--- src/rtl/lx32_pipe_pkg.sv ---
// lx32_pipe_pkg: shared build switch, count-width and popcount helpers for elastic_pipe_reg (macro LX32_ELASTIC_PIPE_SKID_EN)
package lx32_pipe_pkg;
`ifdef LX32_ELASTIC_PIPE_SKID_EN
  localparam int SKID_EN = 1;
`else
  localparam int SKID_EN = 0;
`endif
  function automatic int pipe_cnt_w(input int depth, input int skid);
    return $clog2(depth + 1 + skid);
  endfunction
  function automatic int popcount(input logic [63:0] x);
    int n;
    n = 0;
    for (int i = 0; i < 64; i++) n += int'(x[i]);
    return n;
  endfunction
endpackage

--- src/rtl/pipe_stage.sv ---
// pipe_stage: one valid/data register pair; ports clk, rst, i_flush, i_adv, i_valid, i_data -> o_valid, o_data
module pipe_stage #(
  parameter int WIDTH      = 32,
  parameter bit RESET_DATA = 1'b1
) (
  input  logic             clk,
  input  logic             rst,
  input  logic             i_flush,
  input  logic             i_adv,
  input  logic             i_valid,
  input  logic [WIDTH-1:0] i_data,
  output logic             o_valid,
  output logic [WIDTH-1:0] o_data
);
  logic w_load;
  assign w_load = i_adv && i_valid;
  always_ff @(posedge clk or posedge rst)
    if (rst) o_valid <= 1'b0;
    else if (i_flush) o_valid <= 1'b0;
    else if (i_adv) o_valid <= i_valid;
  if (RESET_DATA) begin : g_rst
    always_ff @(posedge clk or posedge rst)
      if (rst) o_data <= '0;
      else if (w_load) o_data <= i_data;
  end else begin : g_nrst
    always_ff @(posedge clk)
      if (w_load) o_data <= i_data;
  end
endmodule

--- src/rtl/elastic_pipe_reg.sv ---
// elastic_pipe_reg: DEPTH-stage valid/ready pipeline with flush and occupancy count; optional skid via LX32_ELASTIC_PIPE_SKID_EN; ports clk, rst, flush, in_valid/in_ready/in_data, out_valid/out_ready/out_data, count
module elastic_pipe_reg
  import lx32_pipe_pkg::*;
#(
  parameter int WIDTH      = 32,
  parameter int DEPTH      = 2,
  parameter bit RESET_DATA = 1'b1
) (
  input  logic                                    clk,
  input  logic                                    rst,
  input  logic                                    flush,
  input  logic                                    in_valid,
  output logic                                    in_ready,
  input  logic [WIDTH-1:0]                        in_data,
  output logic                                    out_valid,
  input  logic                                    out_ready,
  output logic [WIDTH-1:0]                        out_data,
  output logic [pipe_cnt_w(DEPTH, SKID_EN)-1:0]   count
);
  localparam int CW = pipe_cnt_w(DEPTH, SKID_EN);
  if (DEPTH < 1 || WIDTH < 1) begin : g_bad_cfg
    $error("elastic_pipe_reg: DEPTH and WIDTH must be >= 1");
  end
  logic [DEPTH-1:0]            w_v;
  logic [DEPTH-1:0]            w_adv;
  logic [DEPTH-1:0][WIDTH-1:0] w_d;
  logic                        w_src_v;
  logic [WIDTH-1:0]            w_src_d;
  logic                        w_skid_v;
  logic                        w_in_fire;
  logic                        w_out_fire;
  assign w_in_fire  = in_valid && in_ready;
  assign out_valid  = w_v[DEPTH-1];
  assign out_data   = w_d[DEPTH-1];
  assign w_out_fire = out_valid && out_ready;
  // A stage moves when any stage at or after it is empty, or the output drains.
  for (genvar k = 0; k < DEPTH; k++) begin : g_adv
    assign w_adv[k] = out_ready || !(&w_v[DEPTH-1:k]);
  end
`ifdef LX32_ELASTIC_PIPE_SKID_EN
  logic             r_skid_v;
  logic [WIDTH-1:0] r_skid_d;
  // Ready depends only on registered skid state, cutting the out_ready path.
  assign in_ready = !r_skid_v && !flush;
  assign w_src_v  = r_skid_v || w_in_fire;
  assign w_src_d  = r_skid_v ? r_skid_d : in_data;
  assign w_skid_v = r_skid_v;
  always_ff @(posedge clk or posedge rst)
    if (rst) begin
      r_skid_v <= 1'b0;
      r_skid_d <= '0;
    end else if (flush) begin
      r_skid_v <= 1'b0;
    end else if (r_skid_v) begin
      if (w_adv[0]) r_skid_v <= 1'b0;
    end else if (w_in_fire && !w_adv[0]) begin
      r_skid_v <= 1'b1;
      r_skid_d <= in_data;
    end
`else
  assign in_ready = w_adv[0] && !flush;
  assign w_src_v  = w_in_fire;
  assign w_src_d  = in_data;
  assign w_skid_v = 1'b0;
`endif
  for (genvar k = 0; k < DEPTH; k++) begin : g_stage
    if (k == 0) begin : g_head
      pipe_stage #(.WIDTH(WIDTH), .RESET_DATA(RESET_DATA)) u_stage (
        .clk(clk), .rst(rst), .i_flush(flush), .i_adv(w_adv[k]),
        .i_valid(w_src_v), .i_data(w_src_d), .o_valid(w_v[k]), .o_data(w_d[k])
      );
    end else begin : g_body
      pipe_stage #(.WIDTH(WIDTH), .RESET_DATA(RESET_DATA)) u_stage (
        .clk(clk), .rst(rst), .i_flush(flush), .i_adv(w_adv[k]),
        .i_valid(w_v[k-1]), .i_data(w_d[k-1]), .o_valid(w_v[k]), .o_data(w_d[k])
      );
    end
  end
  always_ff @(posedge clk or posedge rst)
    if (rst) count <= '0;
    else if (flush) count <= '0;
    else count <= count + CW'(w_in_fire) - CW'(w_out_fire);
  a_count_matches_valid: assert property (@(posedge clk) disable iff (rst)
    int'(count) == popcount(64'(w_v)) + int'(w_skid_v));
endmodule
--- config.mk ---
export PLATFORM = asap7
export DESIGN_NAME = elastic_pipe_reg
export DESIGN_NICKNAME = d
export VERILOG_FILES = /design/src/rtl/lx32_pipe_pkg.sv /design/src/rtl/pipe_stage.sv /design/src/rtl/elastic_pipe_reg.sv
export SDC_FILE = /design/constraint.sdc
export NUM_CORES = 1
export LEC_CHECK = 0
export ABC_CLOCK_PERIOD_IN_PS = 1120
export BUFFER_PORTS_ARGS = -buffer_cell BUFx2_ASAP7_75t_R
export CAP_MARGIN = 10
export CORE_AREA = 2 2 11.9 12.1
export CORNER = WC
export DETAILED_ROUTE_END_ITERATION = 8
export DIE_AREA = 0 0 13.9 14.1
export PLACE_DENSITY = 0.69
export SYNTH_ARGS = -nofsm -noshare
export SYNTH_HDL_FRONTEND = slang
export SYNTH_SLANG_ARGS = --single-unit
--- constraint.sdc ---
# times in ps, capacitances in fF
create_clock -name clk -period 1120 [get_ports clk]
set_input_delay 112 -clock clk [delete_from_list [all_inputs] [get_ports clk]]
set_output_delay 112 -clock clk [all_outputs]
set_load 0.5 [all_outputs]
==> results.md, run 1 <==
- CTS Root Buffer Type: BUFx2
- CP endpoint kind: register
- Gr ovfl total: 0
- Hold depth: 2
- Worst Tran Pin Value: 218 ps
- Buf+Inv Stages, Crit Path: 1
- TritonCTS Sinks: 68
- Layout cell share with drive strength beyond 1: 39.2%
- Distinct cells, synth: 20
- Tcrit/Tclk final: 48.7%
- Flops & latches, synth: 68
- Final worst setup slack: 574 ps
- # Max-Cap Violations: 0
- Status: finished clean
- Share of the synthesized area in the top cell type: 59.8%
- Total CTS buffers: 9
- Post-CTS Hold Fix Bufs: 0
- Register area share after synthesis: 59.8%
- Clock transition at the registers of the reported paths: 53 ps
- Leak Pwr: 456 nW
- Std-Cell Rows: 36
- Slew Limit Fails: 0
- Die area: 196 sq um
- Simple-Gate Fraction of Synth Area: 15.4%
- Count of TritonRoute iterations in the first routing pass: 2
- Cell Area, Synth: 43.1 sq um
- Yosys warns: 1
- Worst EP arrival: 612 ps
- Chip width: 13.9 um
- IO buf count: 72
- Crit path kind: reg -> reg
- Initial Util: 45.1%
- Most common cell after layout, fill and taps aside: BUFx2
- Reg-to-reg endpoint: g_stage[1].g_body.u_stage.o_data[2]$_DFFE_PP0P_
- Net count, final: 445
- Top post-synthesis cells by area: DFFASRHQNx1 60%, OA21x2 16%, NAND2x1 13%
- Vias/cell: 5.61
- Post-CTS sizing: 0
- Initial DRC Count: 113
- Largest net degree at the start of global routing: 67
- Placed inst area: 52.3 sq um
- Pwr dens: 2530 nW/um^2
- Post-synthesis compound-gate area fraction: 17.4%
- Area Overhead vs Synth: 25.3%
- Worst reg2reg path depth: 4
- HPWL after DPL: 565 um
- Clk_skew: 9.26 ps
- Later-pin clock latency in the skew report: 95 ps
- Reg2reg setup slack: 574 ps
- Total power: 136 uW
- Crit-path max cell delay: 147 ps
- Total GRT Usage: 5.04%
- XOR/XNOR Fraction of Synth Area: 0%
- Placer Congestion: 0.531
- Post-route ant nets: 0
- Post-CTS setup buffer count: 0
- DR vias: 2720
- Die height: 14.1 um
- I/O pin count: 73
- H-tree levels: 3
- Pre-CTS setup slack: 567 ps
- Clk buf depth: 2
- Synth Instances: 269
- Syn Area/Cell: 0.160 sq um
- First-pass GRT wire length: 1.27 mm
- Hold_sp: in_data[16]
- Final non-filler cell area: 54.0 sq um
- Final Hold Vio Count: 0
- Worst r2r src: g_stage[1].g_body.u_stage.o_valid$_DFFE_PP0P_
- Crit-path max FO: 33
- Drt drc: 0
- Vias in the first global route: 2563
- Critical path data required time: 1186 ps
- Worst Hold End: g_stage[0].g_head.u_stage.o_data[16]$_DFFE_PP0P_
- N_diodes: 0
- RSZ-0062 raised after global routing: false
- CP max stage cell: BUFx2
- VDD IR max: 0.693 mV
- Synth area leader: DFFASRHQNx1
- Largest delay contributor family on the critical path: simple AND/OR/NAND/NOR gates
- Endpoints failing setup: 0
- CTS tree: built
- Tmin final: 546 ps
- Core area: 95.5 sq um
- Adder-cell share of the synthesized area: 0%
- Avg WL per Cell: 1.60 um
- Setup TNS: 0 ps
- CP Cell Sequence: NOR2x1, NOR2x2, BUFx2, OA21x2
- Startpoint Class: register
- Routed WL: 775 um
- Max Freq: 1.83 GHz
- Hold/Removal Path Class: in -> reg
- Largest family of logic cells by synthesized area: compound AO/OA/AOI/OAI gates
- Most frequent cells in the layout: 83 x BUFx2, 68 x DFFASRHQNx1, 68 x TIEHIx1, 67 x OA21x2, 64 x NAND2x1
- Min Hold Slack: 40.6 ps
- Relative slew slack: 32.0%
==> worst max-delay path by stage <==
| stage | startpoint | to | slack, ps | cells after the start |
|---|---|---|---|---|
| 2_1_floorplan | rst | count[0]$_DFF_PP0_ | 698 | 1 |
| 3_3_place_gp | out_ready | g_stage[1].g_body.u_stage.o_data[25]$_DFFE_PP0P_ | 574 | 5 |
| 3_5_place_dp | out_ready | g_stage[1].g_body.u_stage.o_data[4]$_DFFE_PP0P_ | 567 | 5 |
| 4_1_cts | g_stage[1].g_body.u_stage.o_valid$_DFFE_PP0P_ | g_stage[1].g_body.u_stage.o_data[2]$_DFFE_PP0P_ | 573 | 4 |
| 5_1_grt | g_stage[1].g_body.u_stage.o_valid$_DFFE_PP0P_ | g_stage[1].g_body.u_stage.o_data[2]$_DFFE_PP0P_ | 547 | 4 |
| 6_report | g_stage[1].g_body.u_stage.o_valid$_DFFE_PP0P_ | g_stage[1].g_body.u_stage.o_data[2]$_DFFE_PP0P_ | 574 | 4 |
==> where the power goes <==
| part | switching [mW] | internal [mW] | total (mW) |
|---|---|---|---|
| logic | 0.0135 | 0.0170 | 0.0307 |
| clock network | 0.0194 | 0.0198 | 0.0392 |
| registers | 0.00473 | 0.0617 | 0.0666 |
==> synth_stat cells (all sizes together) <==
library cell and count:
AOI21 1, NAND2 64, AO21 1, NOR3 1, OA21 67, AND4 1
AND3 2, OA31 1, OAI21 1, BUF 14, TIEHI 1, OR3 3
NOR2 3, INV 40, DFFASRHQN 68, OA211 1
==> layout make-up <==
type / count / area (sq um)
tie cells: 68 / 2.97
flip-flops and latches: 68 / 25.8
inverters: 40 / 1.78
multi-input cells: 146 / 14.1
repair buffers: 75 / 5.51
well taps: 72 / 2.10
clock buffers: 14 / 1.59
clock inverters: 2 / 0.146
fillers: 556 / 41.5
==> per-layer routing <==
| layer | GRT usage [%] | vias up | routed length [um] |
|---|---|---|---|
| M4 | 2.54 | 55 | 71 |
| M1 | - | 1047 | - |
| M5 | 3.18 | 2 | 66 |
| M6 | 0 | 0 | 0 |
| M7 | 0 | - | 0 |
| M2 | 10.5 | 1482 | 293 |
| M3 | 8.89 | 134 | 343 |
==> flip-flops by register name, indices dropped and copies added (netlist names) <==
| signal | count |
|---|---|
| count | 2 |
| g_stage.g_head.u_stage.o_valid | 1 |
| g_stage.g_body.u_stage.o_valid | 1 |
| g_stage.g_head.u_stage.o_data | 32 |
| g_stage.g_body.u_stage.o_data | 32 |
==> per-stage QoR <==
stage | util, % | std cells
final | 56.5 | 485
after global routing | 56.5 | 485
after CTS | 56.5 | 485
after detailed placement | 54.7 | 469
after global placement | 54.7 | 469
after floorplan | - | 336
==> logic make-up after synthesis <==
group	count (synthesis)
AO/OA/AOI/OAI	72
buffers and inverters	54
flip-flops	68
other	1
AND/OR/NAND/NOR	74
Note: power is estimated with default switching activity, not from simulation.
==> run 2: changes to the inputs <==
--- a/config.mk
+++ b/config.mk
@@ -5,7 +5,7 @@
 export SDC_FILE = /design/constraint.sdc
 export NUM_CORES = 1
 export LEC_CHECK = 0
-export ABC_CLOCK_PERIOD_IN_PS = 1120
+export ABC_CLOCK_PERIOD_IN_PS = 520
 export BUFFER_PORTS_ARGS = -buffer_cell BUFx2_ASAP7_75t_R
 export CAP_MARGIN = 10
 export CORE_AREA = 2 2 11.9 12.1
==> constraint.sdc (replaced) <==
# times in ps, capacitances in fF
create_clock -name clk -period 520 [get_ports clk]
set_input_delay 52 -clock clk [delete_from_list [all_inputs] [get_ports clk]]
set_output_delay 52 -clock clk [all_outputs]
set_load 0.5 [all_outputs]
==> run 2 against run 1 <==
- clock skew rose by 0.71 ps
- sequential share of layout area fell by 2.7 points
- first-iteration DRC count fell by 47%
- largest cell class unchanged
- sequential cell count did not move
==> results.md, run 2 (synthesis gave the netlist of run 1 again) <==
- Largest delay contributor family on the critical path: simple AND/OR/NAND/NOR gates
- Startpoint Class: register
- Worst EP arrival: 486 ps (-126 ps)
- Later-pin clock latency in the skew report: 94 ps (about the same)
- IO buf count: 72 (unchanged)
- Final Hold Vio Count: 0 (unchanged)
- Crit-path max cell delay: 134 ps (-13 ps)
- Layout cell share with drive strength beyond 1: 45.1% (+5.9 points)
- Worst Tran Pin Value: 187 ps (-30.8 ps)
- Die height: 14.1 um (unchanged)
- I/O pin count: 73 (unchanged)
- CP max stage cell: DFFASRHQNx1
- Endpoints failing setup: 0 (unchanged)
- # Max-Cap Violations: 0 (unchanged)
- Final worst setup slack: 97.9 ps (-476 ps)
- Total GRT Usage: 5.21% (+0.17 points)
- FILL cells: 534 (-4.0%)
- Clk_skew: 9.97 ps (+0.712 ps)
- Tmin final: 422 ps (-124 ps)
- Status: finished clean
- Most frequent cells in the layout: 127 x BUFx2, 68 x DFFASRHQNx1, 68 x TIEHIx1, 67 x OA21x2, 64 x NAND2x1
- VDD IR max: 1.65 mV (+140%)
- Clock transition at the registers of the reported paths: 51 ps (-2 ps)
- Pwr dens: 5090 nW/um^2 (+100%)
- Placer Congestion: 0.526 (-0.98%)
- Top Registers: g_stage.g_head.u_stage.o_data x32, g_stage.g_body.u_stage.o_data x32, count x2
- Largest net degree at the start of global routing: 67 (unchanged)
- Area Overhead vs Synth: 32.8%
- Critical path data required time: 584 ps (-602 ps)
- Net count, final: 490 (+10%)
- Pre-CTS setup slack: 106 ps (-461 ps)
- H-tree levels: 3 (unchanged)
- Post-route ant nets: 0 (unchanged)
- Setup TNS: 0 ps (unchanged)
- Die area: 196 sq um (unchanged)
- Crit path kind: reg -> reg
- CTS tree: built
- Clk buf depth: 2 (unchanged)
- Max Freq: 2.37 GHz (+29%)
- Avg WL per Cell: 1.52 um (-4.7%)
- Buf+Inv Stages, Crit Path: 1 (unchanged)
- Multi-input gate area: 14.1 sq um (unchanged)
- Gr ovfl total: 0 (unchanged)
- Drt drc: 0 (unchanged)
- Slew Limit Fails: 0 (unchanged)
- Chip width: 13.9 um (unchanged)
- TritonCTS Sinks: 68 (unchanged)
- Vias/cell: 5.42 (-3.3%)
- RSZ-0062 raised after global routing: false
- HPWL after DPL: 573 um (+1.4%)
- Routed WL: 806 um (+4.0%)
- Tcrit/Tclk final: 81.2% (+32 points)
- Hold/Removal Path Class: in -> reg
- CTS Root Buffer Type: BUFx2
- Initial DRC Count: 60 (-47%)
- N_diodes: 0 (unchanged)
- Post-CTS sizing: 0 (unchanged)
- Register area: 25.8 sq um (unchanged)
- Std-Cell Rows: 36 (unchanged)
- First-pass GRT wire length: 1.33 mm (+4.5%)
- Core area: 95.5 sq um (unchanged)
- Leak Pwr: 501 nW (+9.7%)
- DR vias: 2869 (+5.5%)
- Vias in the first global route: 2730 (+6.5%)
- Count of TritonRoute iterations in the first routing pass: 3 (+1)
- Total CTS buffers: 9 (unchanged)
- Crit-path max FO: 66 (+100%)
- Initial Util: 45.1% (unchanged)
- CP endpoint kind: register
- CP Cell Sequence: NOR3x1, OR3x1, BUFx6f, AND3x1, OA21x2
- Relative slew slack: 41.6% (+9.6 points)
- Most common cell after layout, fill and taps aside: BUFx2
-- run 2: changes by cell type in the layout (fill, tap and decap cells not counted), sizes merged --
| cell | change |
|---|---|
| INV | -2 |
| BUF | +46 |
-- run 2: area by class of cell --
type	count	share of cell area, %
repair buffers	120	15.6
flip-flops and latches	68	45.0
multi-input cells	146	24.7
tie cells	68	5.20
clock buffers	15	2.73
well taps	72	3.67
inverters	40	3.11
-- run 2: worst reg2reg max path, stage by stage, from the launching register on --
cell         delay, ps
DFFASRHQNx1        134
NOR3x1              42
OR3x1               39
BUFx6f              80
AND3x1              65
OA21x2              32
-- run 2: report_power, final --
part           leakage, nW  internal, mW  switching, mW
sequential             183         0.133         0.0102
clock                 25.5        0.0391         0.0384
combinational          292        0.0400         0.0302
-- run 2: per-layer routing --
metal | wire [um] | up-vias | track usage [%]
M7 | 0 | - | 0
M6 | 0 | 0 | 0
M5 | 67 | 2 | 3.18
M4 | 67 | 60 | 2.16
M3 | 368 | 141 | 9.79
M2 | 303 | 1530 | 10.6
M1 | - | 1136 | -
-- run 2: repair_timing --
action | in CTS | in global routing
endpoints found under the hold margin | 75 | 8
setup buffers | 0 | 0
hold buffers | 36 | 8
-- run 2: metrics by stage --
stage | total power [mW] | std cells | hold WS (ps) | area, sq um | util, %
after floorplan | 0.193 | 336 | 66.8 | 46.0 | -
after detailed placement | 0.213 | 470 | 92.6 | 52.5 | 54.9
after CTS | 0.293 | 521 | 3.46 | 56.6 | 59.3
after global routing | 0.304 | 529 | 0.293 | 57.2 | 59.9
after global placement | 0.213 | 470 | 92.5 | 52.5 | 54.9
final | 0.291 | 529 | 9.94 | 57.2 | 59.9
-- run 2: path summary, 6_finish.rpt --
| check | from | to | slack, ps | cells after the start |
|---|---|---|---|---|
| worst min-delay path | in_data[1] | g_stage[0].g_head.u_stage.o_data[1]$_DFFE_PP0P_ | 10 | 3 |
| max in group asynchronous | rst | g_stage[0].g_head.u_stage.o_data[6]$_DFFE_PP0P_ | 331 | 4 |
| min in group asynchronous | rst | g_stage[0].g_head.u_stage.o_data[5]$_DFFE_PP0P_ | 17 | 3 |
| worst max register to register | g_stage[1].g_body.u_stage.o_valid$_DFFE_PP0P_ | count[0]$_DFF_PP0_ | 98 | 5 |
| worst max-delay path | g_stage[1].g_body.u_stage.o_valid$_DFFE_PP0P_ | count[0]$_DFF_PP0_ | 98 | 5 |
| worst min register to register | g_stage[0].g_head.u_stage.o_data[28]$_DFFE_PP0P_ | g_stage[1].g_body.u_stage.o_data[28]$_DFFE_PP0P_ | 97 | 2 |
==> run 3: changes to the inputs <==
--- a/config.mk
+++ b/config.mk
@@ -5,14 +5,15 @@
 export SDC_FILE = /design/constraint.sdc
 export NUM_CORES = 1
 export LEC_CHECK = 0
-export ABC_CLOCK_PERIOD_IN_PS = 520
+export ABC_AREA = 1
+export ABC_CLOCK_PERIOD_IN_PS = 381
 export BUFFER_PORTS_ARGS = -buffer_cell BUFx2_ASAP7_75t_R
 export CAP_MARGIN = 10
 export CORE_AREA = 2 2 11.9 12.1
 export CORNER = WC
 export DETAILED_ROUTE_END_ITERATION = 8
 export DIE_AREA = 0 0 13.9 14.1
-export PLACE_DENSITY = 0.69
+export PLACE_DENSITY = 0.71
 export SYNTH_ARGS = -nofsm -noshare
 export SYNTH_HDL_FRONTEND = slang
 export SYNTH_SLANG_ARGS = --single-unit
==> constraint.sdc (replaced) <==
# times in ps, capacitances in fF
create_clock -name clk -period 381 [get_ports clk]
set_input_delay 38.1 -clock clk [delete_from_list [all_inputs] [get_ports clk]]
set_output_delay 38.1 -clock clk [all_outputs]
set_load 0.5 [all_outputs]
==> run 3 against run 2 <==
- critical path depth rose by 2
- non-clock buffer count rose by 31
- clock power rose by 38%
- sequential power rose by 28%
- clock skew fell by 3.0 ps
- via count rose by 4.1%
- worst setup slack got worse by 80 ps
- critical path type unchanged
- clock-buffer cell count did not move
==> results.md, run 3 <==
- Synth Flop Type: DFFASRHQNx1
- WP depth: 7 (+2)
- Ys async rst share: 100% (unchanged)
- Clock transition at the registers of the reported paths: 50 ps (about the same)
- Setup TNS: 0 ps (unchanged)
- Net count, final: 522 (+6.5%)
- TritonCTS Sinks: 68 (unchanged)
- Area Overhead vs Synth: 38.5%
- Top cells by count, synth: 68 x DFFASRHQNx1, 67 x NOR2x1, 46 x AO21x1
- Flops & latches, synth: 68 (unchanged)
- Startpoint Class: register
- Tmin final: 363 ps (-59.2 ps)
- # Max-Cap Violations: 0 (unchanged)
- Largest delay contributor family on the critical path: flip-flops
- Vias/cell: 5.32 (-1.8%)
- Most frequent cell after synthesis: DFFASRHQNx1
- Final worst setup slack: 18.1 ps (-79.8 ps)
- Placer Congestion: 0.522 (-0.80%)
- Worst Tran Pin Value: 162 ps (-24.3 ps)
- CTS tree: built
- Avg WL per Cell: 1.49 um (-2.3%)
- Std-Cell Rows: 36 (unchanged)
- Initial DRC Count: 66 (+10%)
- Share of the synthesized area in the top cell type: 60.4% (+0.59 points)
- CP endpoint kind: register
- Status: finished clean
- Top Registers: g_stage.g_head.u_stage.o_data x32, g_stage.g_body.u_stage.o_data x32, count x2
- Initial Util: 44.7% (-0.44 points)
- Count of TritonRoute iterations in the first routing pass: 4 (+1)
- Hold/Removal Path Class: in -> async
- Gr ovfl total: 0 (unchanged)
- Vias in the first global route: 2721 (-0.33%)
- Yosys warns: 1 (unchanged)
- Worst EP arrival: 429 ps (-57 ps)
- Chip width: 13.9 um (unchanged)
- Syn Area/Cell: 0.159 sq um (-0.98%)
- Most common cell after layout, fill and taps aside: BUFx2
- Worst reg2reg path depth: 7 (+2)
- Die area: 196 sq um (unchanged)
- Critical path data required time: 447 ps (-137 ps)
- Drt drc: 0 (unchanged)
- DR vias: 2987 (+4.1%)
- Top post-synthesis cells by area: DFFASRHQNx1 60%, NOR2x1 14%, AO21x1 9.4%
- Total CTS buffers: 9 (unchanged)
- Later-pin clock latency in the skew report: 93 ps (about the same)
- Register area share after synthesis: 60.4% (+0.59 points)
- First-pass GRT wire length: 1.33 mm (about the same)
- FILL cells: 536 (+0.37%)
- Layout cell share with drive strength beyond 1: 39.3% (-5.8 points)
- Max Freq: 2.76 GHz (+16%)
- Synth Instances: 269 (unchanged)
- Leak Pwr: 527 nW (+5.2%)
- Die height: 14.1 um (unchanged)
- Synth area leader: DFFASRHQNx1
- I/O pin count: 73 (unchanged)
- Final Hold Vio Count: 0 (unchanged)
- Core area: 95.5 sq um (unchanged)
- Total GRT Usage: 5.26% (+0.047 points)
- HPWL after DPL: 611 um (+6.6%)
- Relative slew slack: 49.2% (+7.6 points)
- Crit path kind: reg -> reg
- Buf+Inv Stages, Crit Path: 2 (+1)
- Pwr dens: 6630 nW/um^2 (+30%)
- IO buf count: 72 (unchanged)
- Largest net degree at the start of global routing: 41 (-39%)
- N_diodes: 0 (unchanged)
- Routed WL: 835 um (+3.6%)
- CTS Root Buffer Type: BUFx2
- RSZ-0062 raised after global routing: false
- CP max stage cell: DFFASRHQNx1
- Crit-path max FO: 22 (-67%)
- Post-route ant nets: 0 (unchanged)
- VDD IR max: 2.62 mV (+58%)
- CP Cell Sequence: NOR2x1, AOI21x1, NAND2x1, INVx3, BUFx6f, NOR2x1, AO21x2
- Distinct cells, synth: 19 (-5.0%)
- Clk buf depth: 2 (unchanged)
- Slew Limit Fails: 0 (unchanged)
- Pre-CTS setup slack: 18.9 ps (-87.0 ps)
- Endpoints failing setup: 0 (unchanged)
- H-tree levels: 3 (unchanged)
- Tcrit/Tclk final: 95.3% (+14 points)
- Worst path most repeated cell: NOR2x1
- Most frequent cells in the layout: 156 x BUFx2, 68 x DFFASRHQNx1, 68 x TIEHIx1, 67 x NOR2x1, 46 x AO21x1
- Crit-path max cell delay: 105 ps (-29 ps)
- Clk_skew: 6.98 ps (-2.99 ps)
- Cell Area, Synth: 42.7 sq um (-0.98%)
==> run 3: cell count changes after synthesis, moves of 2 or more <==
cell | previous run | this run
NAND2x1 | 64 | 3
OA21x2 | 67 | 0
AO21x2 | 0 | 20
INVx2 | 0 | 2
AO21x1 | 1 | 46
OR3x1 | 3 | 0
BUFx6f | 2 | 0
NOR2x1 | 2 | 67
AOI21x1 | 1 | 3
BUFx12f | 1 | 3
==> run 3: tightest hold or removal path: stages <==
cell and delay [ps]:
BUFx2 23, BUFx2 29, INVx3 64
==> run 3: area by class of cell <==
class,instances,area [sq um],share of cell area (%)
Tap cell,72,2.10,3.55
Sequential cell,68,25.8,43.6
Multi-Input combinational cell,146,13.5,22.8
Inverter,41,1.87,3.16
Tie cell,68,2.97,5.03
Timing Repair Buffer,151,11.4,19.2
Clock buffer,15,1.56,2.64
==> run 3: worst paths after layout <==
kind / from / to / slack (ps)
worst max-delay path: g_stage[1].g_body.u_stage.o_valid$_DFFE_PP0P_ / g_stage[0].g_head.u_stage.o_data[23]$_DFFE_PP0P_ / 18
worst min-delay path: rst / g_stage[1].g_body.u_stage.o_data[19]$_DFFE_PP0P_ / 2
worst max register to register: g_stage[1].g_body.u_stage.o_valid$_DFFE_PP0P_ / g_stage[0].g_head.u_stage.o_data[23]$_DFFE_PP0P_ / 18
worst min register to register: g_stage[1].g_body.u_stage.o_data[31]$_DFFE_PP0P_ / g_stage[1].g_body.u_stage.o_data[31]$_DFFE_PP0P_ / 100
max in group asynchronous: rst / g_stage[1].g_body.u_stage.o_data[30]$_DFFE_PP0P_ / 241
min in group clk: flush / count[1]$_DFF_PP0_ / 6
==> run 3: timing repair <==
action,in CTS,in global routing
setup endpoints to repair,0,10
resized for setup,0,0
setup buffers,0,2
hold endpoints to repair,69,3
hold buffers,65,3
==> run 3: cell families (layout without fill, tap and decap cells) <==
logic type                after synthesis  after routing  synth area share [%]
buffers and inverters                  54            207                  7.96
DFF                                    68             68                  60.4
AOI/OAI and AO/OA                      70             70                  15.3
other                                   1             68                 0.102
xor gates and xnor gates                1              1                 0.376
and+or+nand+nor                        75             75                  15.9
==> run 3: power by group <==
part,internal (mW),switching (mW),total [mW]
Combinational,0.0555,0.0462,0.102
Clock,0.0534,0.0537,0.107
Sequential,0.168,0.0143,0.183
==> run 3: routing by layer <==
metal / track usage [%] / routed length (um) / vias up / part of all wire [%]
M5: 2.83 / 58 / 0 / 6.9
M3: 10.7 / 412 / 151 / 49
M4: 2.20 / 71 / 63 / 8.5
M2: 10.1 / 293 / 1582 / 35
M1: - / - / 1191 / -
M6: 0 / 0 / 0 / 0
M7: 0 / 0 / - / 0
==> run 3: through the flow <==
stage               power (mW)  cell area [sq um]  hold WS [ps]  utilization (%)  instances
finish                   0.392               59.1          2.21             61.9        561
CTS                      0.394               58.7        0.0625             61.5        556
floorplan                0.249               45.6          33.8                -        336
detailed placement       0.281               52.4          74.0             54.9        476
global placement         0.279               52.4          72.0             54.9        476
global route             0.407               59.1         0.620             61.9        561
